## src/rtl/lsu_mem_ctrl.sv

```systemverilog
// Load/store sequencer in front of an 8-word registered-read data memory.
// Optional request counters are enabled by defining LSU_STATS_EN.
module lsu_mem_ctrl #(
   parameter int DATA_W = 8,
   parameter int ADDR_W = 4,
   parameter int DEPTH  = 8
) (
   input  logic                     clk,
   input  logic                     clr,
   input  logic                     req_valid,
   output logic                     req_ready,
   input  logic                     req_we,
   input  logic        [ADDR_W-1:0] req_addr,
   input  logic signed [DATA_W-1:0] req_wdata,
   output logic                     rsp_valid,
   input  logic                     rsp_ready,
   output logic signed [DATA_W-1:0] rsp_rdata,
   output logic                     rsp_err,
   output logic                     mem_rw,
   output logic        [ADDR_W-1:0] mem_address,
   output logic signed [DATA_W-1:0] mem_data_in,
   input  logic signed [DATA_W-1:0] mem_data_out,
   input  logic                     mem_out_valid
`ifdef LSU_STATS_EN
   ,
   output logic              [7:0] stat_loads,
   output logic              [7:0] stat_stores,
   output logic              [7:0] stat_errs
`endif
);

   typedef enum logic [1:0] {IDLE, ISSUE, CAPT, RESP} state_t;

   localparam logic [ADDR_W:0] DEPTH_C = (ADDR_W+1)'(DEPTH);

   state_t                     state;
   logic                       lat_we;
   logic        [ADDR_W-1:0]   lat_addr;
   logic signed [DATA_W-1:0]   lat_wdata;
   logic                       xfer;
   logic                       in_range;

   assign req_ready   = (state == IDLE) && !clr;
   assign xfer        = req_valid && req_ready;
   assign in_range    = ({1'b0, req_addr} < DEPTH_C);
   assign mem_address = lat_addr;
   assign mem_data_in = lat_wdata;

   // mem_rw is registered so it is high exactly for the ISSUE cycle of a store.
   always_ff @(posedge clk) begin
      if (clr) begin
         state     <= IDLE;
         rsp_valid <= 1'b0;
         rsp_err   <= 1'b0;
         rsp_rdata <= '0;
         lat_we    <= 1'b0;
         lat_addr  <= '0;
         lat_wdata <= '0;
         mem_rw    <= 1'b0;
      end else begin
         case (state)
            IDLE: begin
               if (xfer) begin
                  lat_we    <= req_we;
                  lat_addr  <= req_addr;
                  lat_wdata <= req_wdata;
                  if (!in_range) begin
                     rsp_err   <= 1'b1;
                     rsp_rdata <= '0;
                     rsp_valid <= 1'b1;
                     state     <= RESP;
                  end else begin
                     mem_rw <= req_we;
                     state  <= ISSUE;
                  end
               end
            end
            ISSUE: begin
               mem_rw <= 1'b0;
               if (lat_we) begin
                  rsp_err   <= 1'b0;
                  rsp_rdata <= '0;
                  rsp_valid <= 1'b1;
                  state     <= RESP;
               end else begin
                  state <= CAPT;
               end
            end
            CAPT: begin
               rsp_rdata <= mem_data_out;
               rsp_err   <= ~mem_out_valid;
               rsp_valid <= 1'b1;
               state     <= RESP;
            end
            RESP: begin
               if (rsp_ready) begin
                  rsp_valid <= 1'b0;
                  state     <= IDLE;
               end
            end
            default: state <= IDLE;
         endcase
      end
   end

`ifdef LSU_STATS_EN
   logic done;
   assign done = (state == RESP) && rsp_ready;

   // Counters advance on the response handshake and saturate at 255.
   always_ff @(posedge clk) begin
      if (clr) begin
         stat_loads  <= '0;
         stat_stores <= '0;
         stat_errs   <= '0;
      end else if (done) begin
         if (rsp_err) begin
            if (stat_errs != 8'hFF) stat_errs <= stat_errs + 8'd1;
         end else if (lat_we) begin
            if (stat_stores != 8'hFF) stat_stores <= stat_stores + 8'd1;
         end else begin
            if (stat_loads != 8'hFF) stat_loads <= stat_loads + 8'd1;
         end
      end
   end
`endif

endmodule

```

## config.mk

```make
export PLATFORM = asap7
export DESIGN_NAME = lsu_mem_ctrl
export DESIGN_NICKNAME = d
export VERILOG_FILES = /design/src/rtl/lsu_mem_ctrl.sv
export SDC_FILE = /design/constraint.sdc
export NUM_CORES = 1
export LEC_CHECK = 0
export BUFFER_PORTS_ARGS = -buffer_cell BUFx3_ASAP7_75t_R
export CORE_ASPECT_RATIO = 1.1
export CORE_MARGIN = 1.2
export CORE_UTILIZATION = 45
export CORNER = WC
export CTS_BUF_LIST = BUFx4_ASAP7_75t_R
export DETAILED_ROUTE_END_ITERATION = 8
export GPL_ROUTABILITY_DRIVEN = 0
export PLACE_DENSITY = 0.74
export SYNTH_ARGS = -nofsm -noshare
export SYNTH_HDL_FRONTEND = slang
export SYNTH_SLANG_ARGS = --single-unit
```

## constraint.sdc

```tcl
# times in ps, capacitances in fF
create_clock -name clk -period 700 [get_ports clk]
set_input_delay 70 -clock clk [delete_from_list [all_inputs] [get_ports clk]]
set_output_delay 70 -clock clk [all_outputs]
set_load 0.5 [all_outputs]
```

==> results.py, run 1 <==
metrics = {
    "clocking": {
        "h-tree-depth": 1,
        "cts_tree": "done",
        "cts_root_buf": "BUFx4",
        "clockBufferDepth": 2,
        "clkLatencyLatePin_ps": 76,
        "cts.repair.resized": 0,
        "path_clk_slew_ps": 39,
        "cts_setup_buffers": 0,
        "holdBufCountCts": 0,
        "clock_sinks": 26,
        "cts_made_buffers": 3,
    },
    "die": {
        "num_io_pins": 50,
        "die-area_um2": 76.7,
        "core_region_area_um2": 38.8,
        "rows": 24,
        "start_util": 0.468,
        "die_w_um": 8.46,
        "die_height_um": 9.07,
    },
    "drt": {
        "drt-wirelength-per-cell_um": 1.44,
        "dr.pass1.iters": 2,
        "drt_iter0_drc": 14,
        "vias": 1309,
        "drc_errors": 0,
        "viasPerCell": 5.52,
        "ant_nets": 0,
        "wl_um": 342,
    },
    "power": {
        "pwr-share-comb": 0.281,
        "p_int_mw": 0.0601,
        "p_leak_nw": 307,
        "p_total_mw": 0.0826,
        "power_frac_clock": 0.191,
        "swShare": 0.269,
        "ir_drop_mv": 0.948,
        "seqPwrFrac": 0.528,
        "p_sw_mw": 0.0222,
        "powerDensity_mw_per_mm2": 3570,
    },
    "critical_path": {
        "cp-start-kind": "register",
        "path_class": "reg -> reg",
        "cpPeakStageDelay_ps": 122,
        "cpMaxStageDelayCell": "DFFHQNx1",
        "critPathBufInv": 1,
        "required_ps": 759,
        "cp_max_fo": 16,
        "cp-end-kind": "register",
        "cp_top_family": "simple AND/OR/NAND/NOR gates",
        "cp_data_arrival_time_ps": 572,
        "crit_chain": "NAND2x1 > OR3x1 > BUFx2 > OA21x2",
    },
    "timing": {
        "max_slew_margin": 0.452,
        "period_minus_slack_ps": 513,
        "rsz0062_at_grt": "no",
        "skew_ps": 3.64,
        "fmax_mhz": 1950,
        "worst_slew_pin_slew_ps": 175,
        "fin_crit_sh": 0.733,
        "setup_viol": 0,
        "tns_ps": 0,
        "slew_violations": 0,
        "hold_violations": 0,
    },
    "synthesis": {
        "ys_ff_latch": 26,
        "ys_seq_area_frac": 0.417,
        "synth.avg_cell_area_um2": 0.125,
        "synthesis.area_um2": 18.2,
        "ys.warnings.count": 1,
        "synth_cell_types": 19,
        "syn-instance-count": 146,
        "syn_nets": 172,
    },
    "cells_and_area": {
        "post-route-util": 0.596,
        "fin_area_um2": 23.2,
        "syn2layout_area_growth_pct": 27.3,
        "num_antenna_cells": 0,
        "final_nets": 217,
        "fillers": 224,
        "layout-drive-gt1-share": 0.439,
    },
    "global_route": {
        "track_usage": 0.0590,
        "grt_start_max_net_pins": 25,
        "grt_pass1_vias": 1330,
        "grt_pass1_wl_um": 566,
        "overflow": 0,
    },
    "run_status": {
        "run_status": "complete, no violations",
    },
    "job": {
        "drv_cap": 0,
    },
    "placement": {
        "portBuffers": 49,
        "dpl.hpwl_um": 277,
        "placed_cell_area_um2": 22.9,
    },
    "hold_path": {
        "hp-class": "in -> reg",
    },
}
==> power by group through the flow <==
stage | registers (mW) | clock network [mW] | logic [mW]
after floorplan | 0.0444 | 0 | 0.0163
after global placement | 0.0450 | 0 | 0.0230
after detailed placement | 0.0451 | 0 | 0.0234
after CTS | 0.0437 | 0.0160 | 0.0234
after global routing | 0.0440 | 0.0170 | 0.0246
final | 0.0437 | 0.0158 | 0.0232
==> final timing paths <==
| kind | startpoint | slack [ps] | cells past startpoint | end |
|---|---|---|---|---|
| max | state[1]$_SDFFE_PP0P_ | 187 | 4 | mem_data_in[2]$_SDFFE_PP0P_ |
| min | req_wdata[0] | 22 | 2 | mem_data_in[0]$_SDFFE_PP0P_ |
| max reg2reg | state[1]$_SDFFE_PP0P_ | 187 | 4 | mem_data_in[2]$_SDFFE_PP0P_ |
| min reg2reg | mem_rw$_SDFFE_PP0P_ | 99 | 2 | mem_rw$_SDFFE_PP0P_ |
==> cells by family after synthesis <==
family	synth area share
and+or+nand+nor	0.0921
buffers and inverters	0.150
DFF	0.417
AOI/OAI and AO/OA	0.341
==> placed cells by master (no fill, tap or decap) <==
cell,instances
OAI21x1,14
NAND2x1,4
AOI21x1,8
OA22x2,9
AND3x2,1
AO21x1,3
BUFx3,49
OA21x2,18
BUFx4,3
INVx1,36
INVx2,1
AO32x1,1
NOR2x1,1
AND3x1,2
DFFHQNx1,26
OA211x2,1
BUFx2,1
OR3x1,11
==> through the flow <==
step / worst slack (ps) / cells / hold WS, ps
after detailed placement: 190 / 234 / 97.6
after global placement: 201 / 234 / 97.3
final: 187 / 237 / 22.0
after floorplan: 375 / 146 / 85.1
after global routing: 165 / 237 / 19.2
after CTS: 186 / 237 / 21.1
==> synthesized netlist by cell type (all sizes together) <==
| cell | number | share of area |
|---|---|---|
| OAI21 | 14 | 0.090 |
| OA21 | 18 | 0.10 |
| INV | 37 | 0.090 |
| AO21 | 3 | 0.014 |
| OA211 | 1 | 0.0064 |
| OR3 | 11 | 0.053 |
| AO32 | 1 | 0.0064 |
| BUF | 10 | 0.060 |
| DFFHQN | 26 | 0.42 |
| NOR2 | 1 | 0.0048 |
| AND3 | 3 | 0.015 |
| OA22 | 9 | 0.072 |
| NAND2 | 4 | 0.019 |
| AOI21 | 8 | 0.051 |
==> state kept, by name, summed over array words and instances, names as in the netlist <==
name	count
mem_rw	1
state	2
mem_address	4
lat_we	1
mem_data_in	8
rsp_valid	1
rsp_rdata	8
rsp_err	1
==> worst reg2reg max path, stage by stage (launching register included) <==
cell and delay [ps]:
DFFHQNx1 122, NAND2x1 91, OR3x1 119, BUFx2 109, OA21x2 56
==> per-layer routing <==
metal	up-vias	wire length, µm	track usage
M1	557	-	-
M2	649	128	0.114
M3	76	154	0.116
M4	27	36	0.0327
M5	0	23	0.0255
M6	0	0	0
M7	-	0	0
==> layout make-up <==
class | count | area, µm² | share of cell area
Clock buffer | 3 | 0.306 | 0.0132
Inverter | 37 | 1.63 | 0.0705
Multi-Input combinational cell | 73 | 7.89 | 0.340
Sequential cell | 26 | 7.58 | 0.327
Tap cell | 48 | 1.40 | 0.0604
Timing Repair Buffer | 50 | 4.36 | 0.188
No activity file was read; power rests on OpenSTA's default activity.
==> inputs of run 2 (changes only) <==
==> constraint.sdc (replaced) <==
# times in ps, capacitances in fF
create_clock -name clk -period 520 [get_ports clk]
set_input_delay 52 -clock clk [delete_from_list [all_inputs] [get_ports clk]]
set_output_delay 52 -clock clk [all_outputs]
set_load 0.5 [all_outputs]
==> run 2 against run 1 <==
Effect of this change: worst setup slack worse by 66 ps; combinational power up 35%; final area rose by 0.94%; highest routed layer unchanged.
==> results.py, run 2 (same netlist as run 1, synthesis figures left out) <==
metrics = {
    "drt": {
        "wl_um": 338,
        "drc_errors": 0,
        "ant_nets": 0,
        "wl_m3_um": 153,
        "m4_length_um": 30,
        "vias": 1324,
        "drt_iter0_drc": 20,
        "drt-wirelength-per-cell_um": 1.41,
        "viasPerCell": 5.54,
        "m2_length_um": 132,
        "dr.pass1.iters": 2,
    },
    "timing": {
        "slew_violations": 0,
        "setup_viol": 0,
        "rsz0062_at_grt": "no",
        "fin_crit_sh": 0.768,
        "fmax_mhz": 2500,
        "tns_ps": 0,
        "hold_violations": 0,
        "max_slew_margin": 0.511,
        "worst_slew_pin_slew_ps": 157,
        "period_minus_slack_ps": 399,
        "timing.hold.ws_ps": 2.46,
        "skew_ps": 3.59,
    },
    "cells_and_area": {
        "num_antenna_cells": 0,
        "final_nets": 219,
        "final_common_cell": "BUFx3",
        "fillers": 220,
        "final_cell_mix": "BUFx3, INVx1, DFFHQNx1",
        "layout-drive-gt1-share": 0.445,
        "fin_cells": 239,
        "syn2layout_area_growth_pct": 28.5,
    },
    "clocking": {
        "cts_setup_buffers": 0,
        "path_clk_slew_ps": 38,
        "clkLatencyLatePin_ps": 76,
        "clockBufferDepth": 2,
        "cts_tree": "done",
        "holdBufCountCts": 0,
        "h-tree-depth": 1,
        "cts.repair.resized": 0,
        "clock_sinks": 26,
        "cts_made_buffers": 3,
        "cts_root_buf": "BUFx4",
    },
    "placement": {
        "dpl.hpwl_um": 275,
        "portBuffers": 49,
        "dpl.cell_count": 236,
    },
    "critical_path": {
        "required_ps": 468,
        "cpMaxStageDelayCell": "DFFHQNx1",
        "crit_chain": "NAND2x1 > BUFx2 > NOR2x1 > BUFx3",
        "cp-end-kind": "output port",
        "cp_max_fo": 11,
        "cp_top_family": "flip-flops",
        "critPathBufInv": 2,
        "path_class": "reg -> out",
        "cpPeakStageDelay_ps": 122,
        "cp-start-kind": "register",
        "cp_data_arrival_time_ps": 347,
    },
    "global_route": {
        "overflow": 0,
        "grt_start_max_net_pins": 19,
        "track_usage": 0.0565,
        "grt_pass1_wl_um": 551,
        "grt_pass1_vias": 1331,
    },
    "hold_path": {
        "hp-class": "in -> reg",
    },
    "die": {
        "rows": 24,
        "start_util": 0.468,
        "die-area_um2": 76.7,
        "core_region_area_um2": 38.8,
        "die_w_um": 8.46,
        "die_height_um": 9.07,
        "num_io_pins": 50,
    },
    "power": {
        "ir_drop_mv": 1.07,
        "powerDensity_mw_per_mm2": 4760,
        "p_leak_nw": 312,
    },
    "job": {
        "drv_cap": 0,
    },
    "run_status": {
        "run_status": "complete, no violations",
    },
}
==> run 2: metal layers <==
layer	vias to the layer above	part of all wire	global-route usage
M7	-	0	0
M6	0	0	0
M5	0	0.062	0.0261
M4	25	0.089	0.0199
M3	74	0.45	0.110
M2	664	0.39	0.120
M1	561	-	-
==> run 2: cell type report <==
class | count | area [µm²] | area share
Sequential cell | 26 | 7.58 | 0.324
Clock buffer | 3 | 0.306 | 0.0131
Multi-Input combinational cell | 73 | 7.89 | 0.337
Timing Repair Buffer | 52 | 4.58 | 0.196
Inverter | 37 | 1.63 | 0.0698
Tap cell | 48 | 1.40 | 0.0599
==> run 2: final timing paths <==
kind | end | cells after the start | slack (ps) | start
min reg2reg | mem_rw$_SDFFE_PP0P_ | 2 | 98 | mem_rw$_SDFFE_PP0P_
max | req_ready | 4 | 121 | state[1]$_SDFFE_PP0P_
max reg2reg | mem_data_in[2]$_SDFFE_PP0P_ | 5 | 129 | state[1]$_SDFFE_PP0P_
min | rsp_rdata[0]$_SDFFE_PP0P_ | 2 | 2 | clr
==> run 2: power by group <==
part	internal [mW]	switching (mW)
Sequential	0.0543	0.00445
Clock	0.00823	0.0129
Combinational	0.0187	0.0124
==> run 2: worst reg2reg max path, stage delays in order, from the launching register on <==
cell and delay (ps):
DFFHQNx1 123, NAND2x1 29, OR3x1 100, BUFx6f 67
OAI21x1 20, OA21x2 36
==> run 2: metrics by stage <==
stage               power (mW)  cell area [µm²]   util  setup slack, ps
finish                   0.111             23.4  0.602              121
global route             0.115             23.4  0.602              105
CTS                      0.112             23.4  0.602              118
detailed placement      0.0925             23.1  0.594              131
global placement        0.0920             23.1  0.594              137
floorplan               0.0816             18.2      -              195
